**src/rtl/regfile_pkg.sv**
```systemverilog
// Shared parameters, types and helpers for the register-file storage stage.
package regfile_pkg;
    localparam int              DATA_W   = 16;
    localparam int              NUM_REGS = 10;
    localparam int              SP_IDX   = 9;
    localparam int              SP_STEP  = 2;
    localparam logic [DATA_W-1:0] SP_RESET = 16'hFFFE;

    typedef logic [3:0]        reg_addr_t;
    typedef logic [DATA_W-1:0] data_t;

    function automatic logic is_legal_addr(input reg_addr_t a);
        return (a < reg_addr_t'(NUM_REGS));
    endfunction
endpackage

```
**src/rtl/regfile_sp_counter.sv**
```systemverilog
// Stack-pointer register: load, +/-SP_STEP, sticky carry/borrow flags.
// With REGFILE_WRITE_BYPASS_EN the next-state value is exported for write-through.
module regfile_sp_counter
    import regfile_pkg::*;
(
    input  logic  clk,
    input  logic  rst,
    input  logic  i_load,
    input  data_t i_load_data,
    input  logic  i_inc,
    input  logic  i_dec,
    input  logic  i_clr,
    output data_t o_sp,
`ifdef REGFILE_WRITE_BYPASS_EN
    output data_t o_sp_next,
`endif
    output logic  o_ovf,
    output logic  o_unf
);
    data_t             r_sp;
    logic              r_ovf;
    logic              r_unf;
    logic [DATA_W:0]   w_sum;
    data_t             w_diff;
    data_t             w_next;
    logic              w_do_inc;
    logic              w_do_dec;
    logic              w_ovf_evt;
    logic              w_unf_evt;

    // A load owns the cycle; simultaneous inc and dec cancel out.
    assign w_do_inc  = i_inc & ~i_dec & ~i_load;
    assign w_do_dec  = i_dec & ~i_inc & ~i_load;
    assign w_sum     = {1'b0, r_sp} + (DATA_W+1)'(SP_STEP);
    assign w_diff    = r_sp - DATA_W'(SP_STEP);
    assign w_ovf_evt = w_do_inc & w_sum[DATA_W];
    assign w_unf_evt = w_do_dec & (r_sp < DATA_W'(SP_STEP));

    always_comb begin
        w_next = r_sp;
        if (i_load)        w_next = i_load_data;
        else if (w_do_inc) w_next = w_sum[DATA_W-1:0];
        else if (w_do_dec) w_next = w_diff;
    end

    always_ff @(posedge clk or posedge rst) begin
        if (rst) begin
            r_sp  <= SP_RESET;
            r_ovf <= 1'b0;
            r_unf <= 1'b0;
        end else begin
            r_sp <= w_next;
            if (w_ovf_evt)  r_ovf <= 1'b1;
            else if (i_clr) r_ovf <= 1'b0;
            if (w_unf_evt)  r_unf <= 1'b1;
            else if (i_clr) r_unf <= 1'b0;
        end
    end

    assign o_sp  = r_sp;
    assign o_ovf = r_ovf;
    assign o_unf = r_unf;
`ifdef REGFILE_WRITE_BYPASS_EN
    assign o_sp_next = w_next;
`endif
endmodule

```
**src/rtl/register_file_v2_bank.sv**
```systemverilog
// Ten-register storage bank feeding the read mux; R[SP_IDX] is the stack pointer.
// Optional write-through outputs under REGFILE_WRITE_BYPASS_EN.
module register_file_v2_bank
    import regfile_pkg::*;
(
    input  logic      CLK,
    input  logic      Reset,
    input  logic      WrEn,
    input  reg_addr_t WrAddr,
    input  data_t     WrData,
    input  logic      SpInc,
    input  logic      SpDec,
    input  logic      ClrFlags,
    output data_t     R0,
    output data_t     R1,
    output data_t     R2,
    output data_t     R3,
    output data_t     R4,
    output data_t     R5,
    output data_t     R6,
    output data_t     R7,
    output data_t     R8,
    output data_t     R9,
    output logic      SpOverflow,
    output logic      SpUnderflow,
    output logic      WrErr
);
    logic  w_wr_legal;
    logic  w_sp_load;
    data_t w_sp;
    data_t w_q  [NUM_REGS];
    data_t w_rd [NUM_REGS];
    logic  r_wr_err;
`ifdef REGFILE_WRITE_BYPASS_EN
    data_t w_sp_next;
`endif

    assign w_wr_legal = WrEn & is_legal_addr(WrAddr);
    assign w_sp_load  = w_wr_legal & (WrAddr == reg_addr_t'(SP_IDX));

    regfile_sp_counter u_sp (
        .clk         (CLK),
        .rst         (Reset),
        .i_load      (w_sp_load),
        .i_load_data (WrData),
        .i_inc       (SpInc),
        .i_dec       (SpDec),
        .i_clr       (ClrFlags),
        .o_sp        (w_sp),
`ifdef REGFILE_WRITE_BYPASS_EN
        .o_sp_next   (w_sp_next),
`endif
        .o_ovf       (SpOverflow),
        .o_unf       (SpUnderflow)
    );

    for (genvar g = 0; g < NUM_REGS; g++) begin : g_reg
        if (g == SP_IDX) begin : g_sp
            assign w_q[g] = w_sp;
`ifdef REGFILE_WRITE_BYPASS_EN
            assign w_rd[g] = w_sp_next;
`else
            assign w_rd[g] = w_q[g];
`endif
        end else begin : g_gp
            data_t r_q;
            always_ff @(posedge CLK or posedge Reset) begin
                if (Reset)
                    r_q <= '0;
                else if (w_wr_legal && WrAddr == reg_addr_t'(g))
                    r_q <= WrData;
            end
            assign w_q[g] = r_q;
`ifdef REGFILE_WRITE_BYPASS_EN
            assign w_rd[g] = (w_wr_legal && WrAddr == reg_addr_t'(g)) ? WrData : r_q;
`else
            assign w_rd[g] = r_q;
`endif
        end
    end

    // Set beats clear so an error in the clearing cycle is not lost.
    always_ff @(posedge CLK or posedge Reset) begin
        if (Reset)                    r_wr_err <= 1'b0;
        else if (WrEn && !w_wr_legal) r_wr_err <= 1'b1;
        else if (ClrFlags)            r_wr_err <= 1'b0;
    end

    assign WrErr = r_wr_err;
    assign R0 = w_rd[0];
    assign R1 = w_rd[1];
    assign R2 = w_rd[2];
    assign R3 = w_rd[3];
    assign R4 = w_rd[4];
    assign R5 = w_rd[5];
    assign R6 = w_rd[6];
    assign R7 = w_rd[7];
    assign R8 = w_rd[8];
    assign R9 = w_rd[9];
endmodule

```
**config.mk**
```make
export PLATFORM = asap7
export DESIGN_NAME = register_file_v2_bank
export DESIGN_NICKNAME = d
export VERILOG_FILES = /design/src/rtl/regfile_pkg.sv /design/src/rtl/regfile_sp_counter.sv /design/src/rtl/register_file_v2_bank.sv
export SDC_FILE = /design/constraint.sdc
export NUM_CORES = 1
export LEC_CHECK = 0
export BUFFER_PORTS_ARGS = -buffer_cell BUFx2_ASAP7_75t_R
export CAP_MARGIN = 0
export CELL_PAD_IN_SITES_DETAIL_PLACEMENT = 1
export CELL_PAD_IN_SITES_GLOBAL_PLACEMENT = 2
export CORE_MARGIN = 0.5
export CORE_UTILIZATION = 39
export CORNER = TC
export DETAILED_ROUTE_END_ITERATION = 8
export PLACE_DENSITY_LB_ADDON = 0.1
export SLEW_MARGIN = 0
export SYNTH_ARGS = -nofsm -noshare
export SYNTH_HDL_FRONTEND = slang
export SYNTH_SLANG_ARGS = --single-unit
```
**constraint.sdc**
```tcl
# times in ps, capacitances in fF
create_clock -name CLK -period 1630 [get_ports CLK]
set_input_delay 163 -clock CLK [delete_from_list [all_inputs] [get_ports CLK]]
set_output_delay 163 -clock CLK [all_outputs]
set_load 0.5 [all_outputs]
```
==> summary.json, run 1 <==
{
  "critical_path": {
    "worst_path_largest_cell_delay_ps": 124,
    "worst_path_cell_trace": "BUFx2 > NOR2x1 > AND4x1 > OA211x2 > OA21x2 > XNOR2x2 > AO21x1",
    "worst_ep_required_time_ps": 1702,
    "critical_path.max_fanout": 30,
    "timing.critical_path.from_type": "input port",
    "crit_arrival_ps": 476,
    "timing_worst_setup_path_type": "in2reg",
    "endpoint_kind": "register",
    "critPathSlowestCell": "AND4x1_ASAP7_75t_R"
  },
  "clocking": {
    "cts_hold_buf": 0,
    "postCtsResizedCells": 0,
    "cts_made_buffers": 17,
    "cts_setup_buffers": 0,
    "insertion_delay_ps": 85,
    "cts.path.max_buffers": 2,
    "cts.htree.levels": 4,
    "numClockSinks": 163,
    "tritoncts": "built",
    "cts_root_buf": "BUFx4_ASAP7_75t_R",
    "cts.clk_slew.worst_paths_ps": 16
  },
  "power_and_ir_drop": {
    "seq_power_share": 0.443,
    "pwr_density_cell_mw_per_mm2": 2720,
    "power.static_leakage_uw": 0.0982,
    "power.share.combinational": 0.301,
    "power_report.internal_total_uw": 267,
    "worst_ir_drop_vdd_v": 0.000872,
    "total_switching_power_uw": 120,
    "netSwitchingFraction": 0.309,
    "pwr-share-clk": 0.256
  },
  "cells_and_area": {
    "register_area_um2": 61.8,
    "nets": 1175,
    "drive_above_1_share": 0.365,
    "fin_area_um2": 142,
    "fin_cells": 1288,
    "syn2layout_area_growth_pct": 22.7,
    "layout_fillers": 2050,
    "diodes": 0,
    "multi_input_comb_area_um2": 42.4
  },
  "sta": {
    "hold_ws_ps": 57.4,
    "tightest_slew_ps": 226,
    "fin_setup_tns_ps": 0,
    "rsz0062_at_grt": "false",
    "clock_skew_ps": 5.78,
    "slew_viol_final": 0,
    "minimum_setup_slack_in_the_final_design_ps": 1226,
    "finalCriticalPeriod_ps": 404,
    "period_share": 0.248,
    "max_slew_margin": 0.294,
    "hold_viol": 0,
    "clock.fmax_ghz": 2.47,
    "finalSetupViolations": 0
  },
  "global_routing": {
    "grt_use_m3": 0.216,
    "gr-total-overflow": 0,
    "grt_pass1_vias": 7606,
    "gr-usage-m4": 0.0299,
    "grt_use_m2": 0.260,
    "grt_pass1_wl_mm": 4.29,
    "grt_util_all_layers": 0.108,
    "pin_count_of_the_biggest_net_entering_global_routing": 68,
    "busiest_layer": "M2"
  },
  "flow_run": {
    "cap_viol_max_count": 0
  },
  "synthesis": {
    "ys_seq_elements": 163,
    "syn_area_per_cell_um2": 0.141,
    "ys_dominant_reg_cell": "DFFASRHQNx1_ASAP7_75t_R",
    "synth.top_cells.by_count": "172 x INVx1_ASAP7_75t_R, 163 x DFFASRHQNx1_ASAP7_75t_R, 158 x NAND2x1_ASAP7_75t_R",
    "synth.yosys.warnings": 1,
    "yosysMostFrequentCell": "INVx1_ASAP7_75t_R",
    "synth.yosys.seq_area_share": 0.533,
    "synthArstFlopShare": 1.00,
    "synth_area_um2": 116,
    "synth_cell_types": 32,
    "synth_top_area_cell": "DFFASRHQNx1_ASAP7_75t_R",
    "synthesis.instances": 822,
    "synth.area.top_cells": "DFFASRHQNx1_ASAP7_75t_R 53%, OA21x2_ASAP7_75t_R 13%, NAND2x1_ASAP7_75t_R 12%, INVx1_ASAP7_75t_R 6.5%, BUFx2_ASAP7_75t_R 3.0%",
    "synth_top_area_share": 0.533
  },
  "run_status": {
    "run_status": "completed"
  },
  "route": {
    "drt_pre_antenna_iters": 3,
    "number_of_drc_markers_after_the_initial_detailed_route_iteration": 186,
    "routed_wl_mm": 2.89,
    "route.detailed.vias_per_inst": 6.52,
    "routed_wire_length_per_instance_um": 2.24,
    "remaining_drc_errors": 0,
    "vias": 8403,
    "detail-route-antenna-nets": 0
  },
  "place": {
    "gpl.final_weighted_congestion": 0.539,
    "hpwl_mm": 1.91,
    "place_area_um2": 137,
    "dp_worst_setup_slack_ps": 1145,
    "place.detailed.instances": 1256,
    "number_of_port_buffers": 188
  },
  "floorplan": {
    "chipWidth_um": 18.2,
    "coreArea_um2": 292,
    "ioPinCount": 189,
    "core.rowCount": 63,
    "die_area_um2": 332,
    "start_util": 0.397,
    "die-height_um": 18.2
  },
  "hold_path": {
    "worst_hold_path_type": "reg2reg"
  }
}
==> placed cells by master, fill, tap and decap left out, types with 3 or more instances in the layout <==
| master | n |
|---|---|
| AND2x2_ASAP7_75t_R | 19 |
| TIEHIx1_ASAP7_75t_R | 163 |
| AND4x1_ASAP7_75t_R | 6 |
| INVx4_ASAP7_75t_R | 4 |
| OR4x1_ASAP7_75t_R | 9 |
| NAND2x1_ASAP7_75t_R | 158 |
| BUFx10_ASAP7_75t_R | 16 |
| OR3x1_ASAP7_75t_R | 17 |
| BUFx2_ASAP7_75t_R | 190 |
| OR2x2_ASAP7_75t_R | 4 |
| AO221x1_ASAP7_75t_R | 3 |
| OA21x2_ASAP7_75t_R | 151 |
| XNOR2x2_ASAP7_75t_R | 11 |
| BUFx3_ASAP7_75t_R | 11 |
| INVx1_ASAP7_75t_R | 171 |
| AND3x1_ASAP7_75t_R | 6 |
| INVx3_ASAP7_75t_R | 5 |
| DFFASRHQNx1_ASAP7_75t_R | 163 |
| AO21x1_ASAP7_75t_R | 22 |
| NOR2x1_ASAP7_75t_R | 3 |
| OAI22x1_ASAP7_75t_R | 3 |
| OAI21x1_ASAP7_75t_R | 5 |
==> power by group through the flow <==
| stage | Combinational [uW] | Clock, uW | Sequential [uW] |
|---|---|---|---|
| floorplan | 81.2 | 0 | 170 |
| global placement | 116 | 0 | 174 |
| detailed placement | 118 | 0 | 173 |
| CTS | 118 | 100 | 171 |
| global route | 124 | 104 | 173 |
| finish | 117 | 99.2 | 171 |
==> routing by layer <==
| layer | wire (um) | vias to the layer above |
|---|---|---|
| M1 | - | 3016 |
| M2 | 1170 | 4849 |
| M3 | 1420 | 421 |
| M5 | 73 | 0 |
| M7 | 0 | - |
| M4 | 225 | 117 |
| M6 | 0 | 0 |
==> layout make-up <==
type,instances,area share
multi-input combinational,432,0.298
clock buffer,21,0.0272
timing repair buffer,199,0.103
tap,126,0.0259
inverter,173,0.0537
tie,163,0.0502
clock inverter,11,0.00677
sequential,163,0.435
==> worst max-delay path: cells and delay by family <==
kind                   cells  cell delay, ps
XOR/XNOR                   1              34
buffers and inverters      1              25
AND/OR/NAND/NOR            2             143
AO/OA/AOI/OAI              3             104
==> stage by stage <==
step	utilization	power, uW
final	0.486	387
after detailed placement	0.470	291
after floorplan	-	251
after CTS	0.486	390
after global placement	0.470	290
after global routing	0.486	401
==> logic make-up after synthesis <==
kind of cell / synth area share
buffers and inverters: 0.100
AND/OR/NAND/NOR: 0.177
flip-flops: 0.533
other: 0.000378
XOR/XNOR: 0.0167
AO/OA/AOI/OAI: 0.172
==> path summary, 6_finish.rpt <==
check / startpoint / end / slack [ps] / depth (start not counted)
worst max-delay path: WrAddr[1] / u_sp.o_sp[10] / 1226 / 7
worst min-delay path: WrErr / WrErr / 57 / 1
worst max register to register: u_sp.o_sp[1] / u_sp.o_sp[13] / 1298 / 6
worst min register to register: WrErr / WrErr / 57 / 1
max in group asynchronous: Reset / u_sp.o_sp[15] / 1318 / 3
min in group asynchronous: Reset / R6[7] / 110 / 2
No activity file was read; power rests on OpenSTA's default activity.
==> inputs of run 2 (changes only) <==
--- a/config.mk
+++ b/config.mk
@@ -10,7 +10,7 @@
 export CELL_PAD_IN_SITES_DETAIL_PLACEMENT = 1
 export CELL_PAD_IN_SITES_GLOBAL_PLACEMENT = 2
 export CORE_MARGIN = 0.5
-export CORE_UTILIZATION = 39
+export CORE_UTILIZATION = 37
 export CORNER = TC
 export DETAILED_ROUTE_END_ITERATION = 8
 export PLACE_DENSITY_LB_ADDON = 0.1
==> constraint.sdc (replaced) <==
# times in ps, capacitances in fF
create_clock -name CLK -period 420 [get_ports CLK]
set_input_delay 42 -clock CLK [delete_from_list [all_inputs] [get_ports CLK]]
set_output_delay 42 -clock CLK [all_outputs]
set_load 0.5 [all_outputs]
==> summary.json, run 2 (synthesis gave the netlist of run 1 again) <==
{
  "run_status": {
    "run_status": {"value": "completed", "change": "unchanged"}
  },
  "critical_path": {
    "critPathSlowestCell": {"value": "DFFASRHQNx1_ASAP7_75t_R", "change": "was AND4x1_ASAP7_75t_R"},
    "timing.critical_path.from_type": {"value": "register", "change": "was input port"},
    "crit_arrival": {"value": 402, "unit": "ps", "change": "was 476 ps"},
    "worst_path_cell_trace": {"value": "OR5x1 > OR3x2 > XNOR2x1 > OA211x2 > AO221x1 > OA21x2", "change": "was BUFx2 > NOR2x1 > AND4x1 > OA211x2 > OA21x2 > XNOR2x2 > AO21x1"},
    "worst-r2r-cell-count": {"value": 6, "change": "unchanged"},
    "worst_path_largest_cell_delay": {"value": 85, "unit": "ps", "change": "was 124 ps"},
    "critical_path.max_fanout": {"value": 8, "change": "was 30"},
    "endpoint_kind": {"value": "register", "change": "unchanged"},
    "timing_worst_setup_path_type": {"value": "reg2reg", "change": "was in2reg"},
    "worst_ep_required_time": {"value": 498, "unit": "ps", "change": "was 1702 ps"}
  },
  "global_routing": {
    "grt_use_m2": {"value": 0.243, "change": "was 0.260"},
    "grt_use_m3": {"value": 0.203, "change": "was 0.216"},
    "gr-total-overflow": {"value": 0, "change": "unchanged"},
    "gr-usage-m4": {"value": 0.0318, "change": "was 0.0299"},
    "grt_util_all_layers": {"value": 0.103, "change": "was 0.108"},
    "grt_pass1_vias": {"value": 7619, "change": "was 7,606"},
    "busiest_layer": {"value": "M2", "change": "unchanged"},
    "grt_pass1_wl": {"value": 4.35, "unit": "mm", "change": "was 4.29 mm"},
    "pin_count_of_the_biggest_net_entering_global_routing": {"value": 75, "change": "was 68"}
  },
  "sta": {
    "fin_setup_tns": {"value": 0, "unit": "ps", "change": "unchanged"},
    "rsz0062_at_grt": {"value": "false", "change": "unchanged"},
    "finalCriticalPeriod_ps": 324,
    "max_slew_margin": {"value": 0.341, "change": "was 0.294"},
    "slew_viol_final": {"value": 0, "change": "unchanged"},
    "period_share": 0.771,
    "hold_viol": {"value": 0, "change": "unchanged"},
    "clock.fmax_ghz": 3.09,
    "clock_skew": {"value": 5.51, "unit": "ps", "change": "was 5.78 ps"},
    "minimum_setup_slack_in_the_final_design": {"value": 96.0, "unit": "ps", "change": "was 1226 ps"},
    "finalSetupViolations": {"value": 0, "change": "unchanged"},
    "tightest_slew": {"value": 211, "unit": "ps", "change": "was 226 ps"}
  },
  "clocking": {
    "cts.path.max_buffers": {"value": 2, "change": "unchanged"},
    "cts_root_buf": {"value": "BUFx4_ASAP7_75t_R", "change": "unchanged"},
    "insertion_delay": {"value": 86, "unit": "ps", "change": "was 85 ps"},
    "tritoncts": {"value": "built", "change": "unchanged"},
    "cts.htree.levels": {"value": 4, "change": "unchanged"},
    "postCtsResizedCells": {"value": 0, "change": "unchanged"},
    "numClockSinks": {"value": 163, "change": "unchanged"},
    "cts_made_buffers": {"value": 17, "change": "unchanged"},
    "cts_setup_buffers": {"value": 0, "change": "unchanged"},
    "cts.clk_slew.worst_paths": {"value": 19, "unit": "ps", "change": "was 16 ps"}
  },
  "cells_and_area": {
    "layout_fillers": {"value": 2171, "change": "was 2,050"},
    "multi_input_comb_area": {"value": 42.4, "unit": "um2", "change": "unchanged"},
    "syn2layout_area_growth": {"value": 26.3, "unit": "%", "change": "was 22.7%"},
    "drive_above_1_share": {"value": 0.376, "change": "was 0.365"},
    "nets": {"value": 1195, "change": "was 1,175"},
    "diodes": {"value": 0, "change": "unchanged"},
    "mostFrequentLayoutCell": {"value": "BUFx2_ASAP7_75t_R", "change": "unchanged"},
    "fin_area": {"value": 146, "unit": "um2", "change": "was 142 um2"},
    "layout.cells.most_common_list": {"value": "203 x BUFx2_ASAP7_75t_R, 171 x INVx1_ASAP7_75t_R, 163 x DFFASRHQNx1_ASAP7_75t_R, 163 x TIEHIx1_ASAP7_75t_R, 158 x NAND2x1_ASAP7_75t_R", "change": "was 190 x BUFx2_ASAP7_75t_R, 171 x INVx1_ASAP7_75t_R, 163 x DFFASRHQNx1_ASAP7_75t_R, 163 x TIEHIx1_ASAP7_75t_R, 158 x NAND2x1_ASAP7_75t_R"},
    "fin_cells": {"value": 1312, "change": "was 1,288"},
    "register_area": {"value": 61.8, "unit": "um2", "change": "unchanged"}
  },
  "flow_run": {
    "cap_viol_max_count": {"value": 0, "change": "unchanged"}
  },
  "route": {
    "dr_wl_m3": {"value": 1.41, "unit": "mm", "change": "was 1.42 mm"},
    "routed_wl": {"value": 2.89, "unit": "mm", "change": "about the same"},
    "remaining_drc_errors": {"value": 0, "change": "unchanged"},
    "detail-route-antenna-nets": {"value": 0, "change": "unchanged"},
    "number_of_drc_markers_after_the_initial_detailed_route_iteration": {"value": 216, "change": "was 186"},
    "route.layer.m2.wl": {"value": 1.15, "unit": "mm", "change": "was 1.17 mm"},
    "m4_wirelength": {"value": 243, "unit": "um", "change": "was 225 um"},
    "drt_pre_antenna_iters": {"value": 3, "change": "unchanged"},
    "vias": {"value": 8414, "change": "was 8,403"},
    "route.detailed.vias_per_inst": {"value": 6.41, "change": "was 6.52"},
    "routed_wire_length_per_instance": {"value": 2.20, "unit": "um", "change": "was 2.24 um"}
  },
  "floorplan": {
    "die_area": {"value": 349, "unit": "um2", "change": "was 332 um2"},
    "start_util": {"value": 0.375, "change": "was 0.397"},
    "core.rowCount": {"value": 65, "change": "was 63"},
    "coreArea": {"value": 309, "unit": "um2", "change": "was 292 um2"},
    "die-height": {"value": 18.7, "unit": "um", "change": "was 18.2 um"},
    "chipWidth": {"value": 18.7, "unit": "um", "change": "was 18.2 um"},
    "ioPinCount": {"value": 189, "change": "unchanged"}
  },
  "power_and_ir_drop": {
    "worst_ir_drop_vdd": {"value": 0.00294, "unit": "V", "change": "was 0.000872 V"},
    "pwr_density_cell": {"value": 10600, "unit": "mW/mm2", "change": "was 2720 mW/mm2"},
    "total_power": {"value": 1550, "unit": "uW", "change": "was 387 uW"},
    "power.static_leakage": {"value": 0.102, "unit": "uW", "change": "was 0.0982 uW"}
  },
  "place": {
    "place.detailed.instances": {"value": 1265, "change": "was 1,256"},
    "place_area": {"value": 138, "unit": "um2", "change": "was 137 um2"},
    "number_of_port_buffers": {"value": 188, "change": "unchanged"},
    "dp_worst_setup_slack": {"value": 102, "unit": "ps", "change": "was 1145 ps"},
    "hpwl": {"value": 1.96, "unit": "mm", "change": "was 1.91 mm"},
    "gpl.final_weighted_congestion": {"value": 0.535, "change": "was 0.539"}
  },
  "hold_path": {
    "worst_hold_path_type": {"value": "in2async", "change": "was reg2reg"}
  }
}
[run 2: changes by cell type in the layout (fill, tap and decap cells not counted), sizes merged]
cell     before  now
CKINVDC       0    9
BUF         220  238
INV         184  177
[run 2: through the flow]
stage / hold slack, ps / utilization
detailed placement: 57.4 / 0.447
global route: 0.607 / 0.474
CTS: 0.485 / 0.472
global placement: 57.2 / 0.447
floorplan: 36.7 / -
finish: 2.79 / 0.474
[run 2: area by class of cell]
| class | instances | area share |
|---|---|---|
| clock inverter | 13 | 0.0237 |
| sequential | 163 | 0.422 |
| tap | 130 | 0.0259 |
| timing repair buffer | 219 | 0.112 |
| tie | 163 | 0.0487 |
| clock buffer | 19 | 0.0258 |
| multi-input combinational | 432 | 0.290 |
| inverter | 173 | 0.0521 |
[run 2: final timing paths]
check / from / end / slack [ps]
worst max register to register: u_sp.o_sp[2] / u_sp.o_sp[13] / 96
min in group CLK: WrData[8] / R8[8] / 3
worst min-delay path: Reset / R1[8] / 3
worst max-delay path: u_sp.o_sp[2] / u_sp.o_sp[13] / 96
worst min register to register: u_sp.o_unf / u_sp.o_unf / 57
max in group asynchronous: Reset / R4[6] / 271
[run 2: critical path, delay by kind of cell, from the launching register on]
kind                      cells  cell delay [ps]
xor gates and xnor gates      1               23
DFF                           1               85
AOI/OAI and AO/OA             3               81
and+or+nand+nor               2              126
[run 2: what timing repair did]
item	CTS	global route
endpoints found under the setup margin	0	0
hold endpoints to repair	17	9
hold buffers	8	7
[run 2: routing by layer]
metal / up-vias / share of wire
M7: - / 0
M6: 0 / 0
M5: 2 / 0.029
M4: 121 / 0.084
M3: 452 / 0.49
M2: 4783 / 0.40
M1: 3056 / -
[run 2: where the power goes]
part           internal [uW]  leakage (uW)  switching, uW
combinational            275        0.0624            187
clock                    212       0.00795            220
sequential               566        0.0311           91.7
==> inputs of run 3 (changes only) <==
--- a/config.mk
+++ b/config.mk
@@ -5,12 +5,13 @@
 export SDC_FILE = /design/constraint.sdc
 export NUM_CORES = 1
 export LEC_CHECK = 0
+export ABC_AREA = 1
 export BUFFER_PORTS_ARGS = -buffer_cell BUFx2_ASAP7_75t_R
 export CAP_MARGIN = 0
 export CELL_PAD_IN_SITES_DETAIL_PLACEMENT = 1
 export CELL_PAD_IN_SITES_GLOBAL_PLACEMENT = 2
 export CORE_MARGIN = 0.5
-export CORE_UTILIZATION = 37
+export CORE_UTILIZATION = 36
 export CORNER = TC
 export DETAILED_ROUTE_END_ITERATION = 8
 export PLACE_DENSITY_LB_ADDON = 0.1
==> constraint.sdc (replaced) <==
# times in ps, capacitances in fF
create_clock -name CLK -period 330 [get_ports CLK]
set_input_delay 33 -clock CLK [delete_from_list [all_inputs] [get_ports CLK]]
set_output_delay 33 -clock CLK [all_outputs]
set_load 0.5 [all_outputs]
==> summary.json, run 3 <==
{
  "route": {
    "number_of_drc_markers_after_the_initial_detailed_route_iteration": {"value": 201, "change": "was 216"},
    "detail-route-antenna-nets": {"value": 0, "change": "unchanged"},
    "m4_wirelength": {"value": 225, "unit": "um", "change": "was 243 um"},
    "remaining_drc_errors": {"value": 0, "change": "unchanged"},
    "routed_wl": {"value": 3.02, "unit": "mm", "change": "was 2.89 mm"},
    "top_layer": "M5",
    "drt_pre_antenna_iters": {"value": 4, "change": "was 3"},
    "route.detailed.vias_per_inst": {"value": 6.14, "change": "was 6.41"},
    "vias": {"value": 8737, "change": "was 8,414"},
    "dr_wl_m3": {"value": 1.40, "unit": "mm", "change": "was 1.41 mm"},
    "route.layer.m2.wl": {"value": 1.30, "unit": "mm", "change": "was 1.15 mm"},
    "routed_wire_length_per_instance": {"value": 2.12, "unit": "um", "change": "was 2.20 um"}
  },
  "global_routing": {
    "grt_pass1_vias": {"value": 8036, "change": "was 7,619"},
    "gr-total-overflow": {"value": 0, "change": "unchanged"},
    "grt_util_all_layers": {"value": 0.100, "change": "was 0.103"},
    "pin_count_of_the_biggest_net_entering_global_routing": {"value": 67, "change": "was 75"},
    "grt_pass1_wl": {"value": 4.51, "unit": "mm", "change": "was 4.35 mm"}
  },
  "power_and_ir_drop": {
    "worst_ir_drop_vdd": {"value": 0.00375, "unit": "V", "change": "was 0.00294 V"},
    "power.static_leakage": {"value": 0.0961, "unit": "uW", "change": "was 0.102 uW"},
    "pwr_density_cell": {"value": 13100, "unit": "mW/mm2", "change": "was 10,600 mW/mm2"},
    "total_power": {"value": 1990, "unit": "uW", "change": "was 1550 uW"}
  },
  "synthesis": {
    "ys_dominant_reg_cell": {"value": "DFFASRHQNx1_ASAP7_75t_R", "change": "unchanged"},
    "xor_xnor_cell_area_share_of_the_yosys_netlist": {"value": 0.00536, "change": "was 0.0167"},
    "ys_seq_elements": {"value": 163, "change": "unchanged"},
    "synth_compound_gate_area_share": {"value": 0.170, "change": "was 0.172"},
    "largest_family_of_logic_cells_by_synthesized_area": {"value": "simple AND/OR/NAND/NOR gates", "change": "unchanged"},
    "synth.top_cells.by_count": {"value": "190 x INVx1_ASAP7_75t_R, 183 x NOR2x1_ASAP7_75t_R, 163 x DFFASRHQNx1_ASAP7_75t_R", "change": "was 172 x INVx1_ASAP7_75t_R, 163 x DFFASRHQNx1_ASAP7_75t_R, 158 x NAND2x1_ASAP7_75t_R"},
    "synthesis.instances": {"value": 889, "change": "was 822"},
    "synth_top_area_cell": {"value": "DFFASRHQNx1_ASAP7_75t_R", "change": "unchanged"},
    "synth_area": {"value": 120, "unit": "um2", "change": "was 116 um2"},
    "synthArstFlopShare": {"value": 1.00, "change": "unchanged"},
    "yosysMostFrequentCell": {"value": "INVx1_ASAP7_75t_R", "change": "unchanged"},
    "synth.area.top_cells": {"value": "DFFASRHQNx1_ASAP7_75t_R 52%, NOR2x1_ASAP7_75t_R 13%, AO21x1_ASAP7_75t_R 12%, INVx1_ASAP7_75t_R 6.9%, NAND2x1_ASAP7_75t_R 2.8%", "change": "was DFFASRHQNx1_ASAP7_75t_R 53%, OA21x2_ASAP7_75t_R 13%, NAND2x1_ASAP7_75t_R 12%, INVx1_ASAP7_75t_R 6.5%, BUFx2_ASAP7_75t_R 3.0%"},
    "synth-adder-area-share": {"value": 0, "change": "unchanged"},
    "synth_top_area_share": {"value": 0.516, "change": "was 0.533"},
    "syn_area_per_cell": {"value": 0.135, "unit": "um2", "change": "was 0.141 um2"},
    "synth_simple_gate_area_share": {"value": 0.202, "change": "was 0.177"},
    "synth_cell_types": {"value": 35, "change": "was 32"},
    "synth.yosys.warnings": {"value": 1, "change": "unchanged"},
    "synth.yosys.seq_area_share": {"value": 0.516, "change": "was 0.533"}
  },
  "clocking": {
    "cts.path.max_buffers": {"value": 2, "change": "unchanged"},
    "cts_root_buf": {"value": "BUFx4_ASAP7_75t_R", "change": "unchanged"},
    "insertion_delay": {"value": 89, "unit": "ps", "change": "was 86 ps"},
    "cts_made_buffers": {"value": 17, "change": "unchanged"},
    "cts.clk_slew.worst_paths": {"value": 21, "unit": "ps", "change": "was 19 ps"},
    "numClockSinks": {"value": 163, "change": "unchanged"},
    "cts.htree.levels": {"value": 4, "change": "unchanged"},
    "tritoncts": {"value": "built", "change": "unchanged"},
    "postCtsResizedCells": {"value": 0, "change": "unchanged"}
  },
  "cells_and_area": {
    "diodes": {"value": 0, "change": "unchanged"},
    "multi_input_comb_area": {"value": 45.2, "unit": "um2", "change": "was 42.4 um2"},
    "fin_cells": {"value": 1423, "change": "was 1,312"},
    "drive_above_1_share": {"value": 0.247, "change": "was 0.376"},
    "syn2layout_area_growth": {"value": 27.1, "unit": "%", "change": "was 26.3%"},
    "register_area": {"value": 61.8, "unit": "um2", "change": "unchanged"},
    "layout_fillers": {"value": 2295, "change": "was 2,171"},
    "layout.cells.most_common_list": {"value": "227 x BUFx2_ASAP7_75t_R, 189 x INVx1_ASAP7_75t_R, 183 x NOR2x1_ASAP7_75t_R", "change": "was 203 x BUFx2_ASAP7_75t_R, 171 x INVx1_ASAP7_75t_R, 163 x DFFASRHQNx1_ASAP7_75t_R, 163 x TIEHIx1_ASAP7_75t_R, 158 x NAND2x1_ASAP7_75t_R"},
    "mostFrequentLayoutCell": {"value": "BUFx2_ASAP7_75t_R", "change": "unchanged"},
    "nets": {"value": 1302, "change": "was 1,195"}
  },
  "sta": {
    "rsz0062_at_grt": {"value": "false", "change": "unchanged"},
    "clock.fmax": {"value": 3.36, "unit": "GHz", "change": "was 3.09 GHz"},
    "slew_viol_final": {"value": 0, "change": "unchanged"},
    "tightest_slew": {"value": 182, "unit": "ps", "change": "was 211 ps"},
    "hold_viol": {"value": 0, "change": "unchanged"},
    "period_share": {"value": 0.901, "change": "was 0.771"},
    "max_slew_margin": {"value": 0.432, "change": "was 0.341"},
    "finalSetupViolations": {"value": 0, "change": "unchanged"},
    "finalCriticalPeriod": {"value": 297, "unit": "ps", "change": "was 324 ps"},
    "fin_setup_tns": {"value": 0, "unit": "ps", "change": "unchanged"},
    "clock_skew": {"value": 7.11, "unit": "ps", "change": "was 5.51 ps"},
    "hold_ws": {"value": 2.68, "unit": "ps", "change": "was 2.79 ps"}
  },
  "place": {
    "gpl.final_weighted_congestion": {"value": 0.548, "change": "was 0.535"},
    "hpwl": {"value": 2.17, "unit": "mm", "change": "was 1.96 mm"},
    "place.detailed.instances": {"value": 1352, "change": "was 1,265"},
    "number_of_port_buffers": {"value": 188, "change": "unchanged"}
  },
  "critical_path": {
    "critical_path.max_fanout": {"value": 5, "change": "was 8"},
    "endpoint_kind": {"value": "register", "change": "unchanged"},
    "worst_ep_required_time": {"value": 396, "unit": "ps", "change": "was 498 ps"},
    "timing_worst_setup_path_type": {"value": "reg2reg", "change": "unchanged"},
    "timing.critical_path.from_type": {"value": "register", "change": "unchanged"},
    "crit_arrival": {"value": 363, "unit": "ps", "change": "was 402 ps"}
  },
  "floorplan": {
    "start_util": {"value": 0.365, "change": "was 0.375"},
    "coreArea": {"value": 328, "unit": "um2", "change": "was 309 um2"},
    "core.rowCount": {"value": 67, "change": "was 65"},
    "die_area": {"value": 370, "unit": "um2", "change": "was 349 um2"},
    "chipWidth": {"value": 19.2, "unit": "um", "change": "was 18.7 um"},
    "ioPinCount": {"value": 189, "change": "unchanged"},
    "die-height": {"value": 19.2, "unit": "um", "change": "was 18.7 um"}
  },
  "run_status": {
    "run_status": {"value": "completed", "change": "unchanged"}
  },
  "hold_path": {
    "worst_hold_path_type": {"value": "in2async", "change": "unchanged"}
  },
  "flow_run": {
    "cap_viol_max_count": {"value": 0, "change": "unchanged"}
  }
}
==> run 3: cell types whose count changed in the layout (fill, tap and decap cells not counted), sizes merged, moves of 15 or more <==
cell   change
NOR2     +182
OA21     -150
AO21     +140
NAND2    -117
INV       +30
BUF       +28
OAI21     +20
AOI21     +19
OR3       -15
==> run 3: metrics by stage <==
step	setup WS, ps	util	instance area (um2)
6_report	32.8	0.464	152
5_1_grt	21.1	0.464	152
3_5_place_dp	34.1	0.436	143
4_1_cts	34.9	0.462	152
3_3_place_gp	38.0	0.436	143
2_1_floorplan	67.2	-	127
==> run 3: final cells by class <==
class                      count  share of cell area
multi-input combinational    485               0.297
timing repair buffer         249               0.125
clock buffer                  17              0.0221
clock inverter                15              0.0188
tap                          134              0.0257
inverter                     197              0.0586
sequential                   163               0.406
tie                          163              0.0469
==> run 3: layer usage <==
| layer | vias up | global-route usage |
|---|---|---|
| M1 | 3301 | - |
| M2 | 4920 | 0.250 |
| M3 | 404 | 0.194 |
| M4 | 112 | 0.0273 |
| M5 | 0 | 0.0216 |
| M6 | 0 | 0 |
| M7 | - | 0 |
==> run 3: cells by family after synthesis <==
family | after synthesis
other cells | 1
compound gates | 214
buf+inv | 240
xor+xnor | 4
flops | 163
simple gates | 267
==> run 3: where the power goes <==
| group | total [uW] | internal (uW) | switching, uW |
|---|---|---|---|
| clock | 531 | 248 | 283 |
| sequential | 812 | 696 | 117 |
| combinational | 644 | 338 | 306 |
| total | 1990 | 1280 | 706 |
==> run 3: worst paths after layout <==
path	startpoint	endpoint	slack, ps	cells past startpoint
max	u_sp.o_sp[3]	u_sp.o_sp[12]	33	7
min	Reset	R5[12]	3	4
max reg2reg	u_sp.o_sp[3]	u_sp.o_sp[12]	33	7
min reg2reg	R8[1]	R8[1]	70	2
max in group asynchronous	Reset	R3[15]	199	5
min in group CLK	WrData[13]	R1[13]	3	3
==> run 3: critical path: stages, from the launching register on <==
cell and delay [ps]:
DFFASRHQNx1_ASAP7_75t_R 84, NAND2x1_ASAP7_75t_R 33, NOR2x1_ASAP7_75t_R 29, NAND2x1_ASAP7_75t_R 36
NOR2x1_ASAP7_75t_R 22, XOR2x2_ASAP7_75t_R 36, AOI211x1_ASAP7_75t_R 17, AOI21x1_ASAP7_75t_R 16
==> run 3: what timing repair did <==
action / CTS / global route
hold buffers: 33 / 6
setup buffers: 0 / 0
endpoints found under the hold margin: 162 / 15
endpoints found under the setup margin: 0 / 0
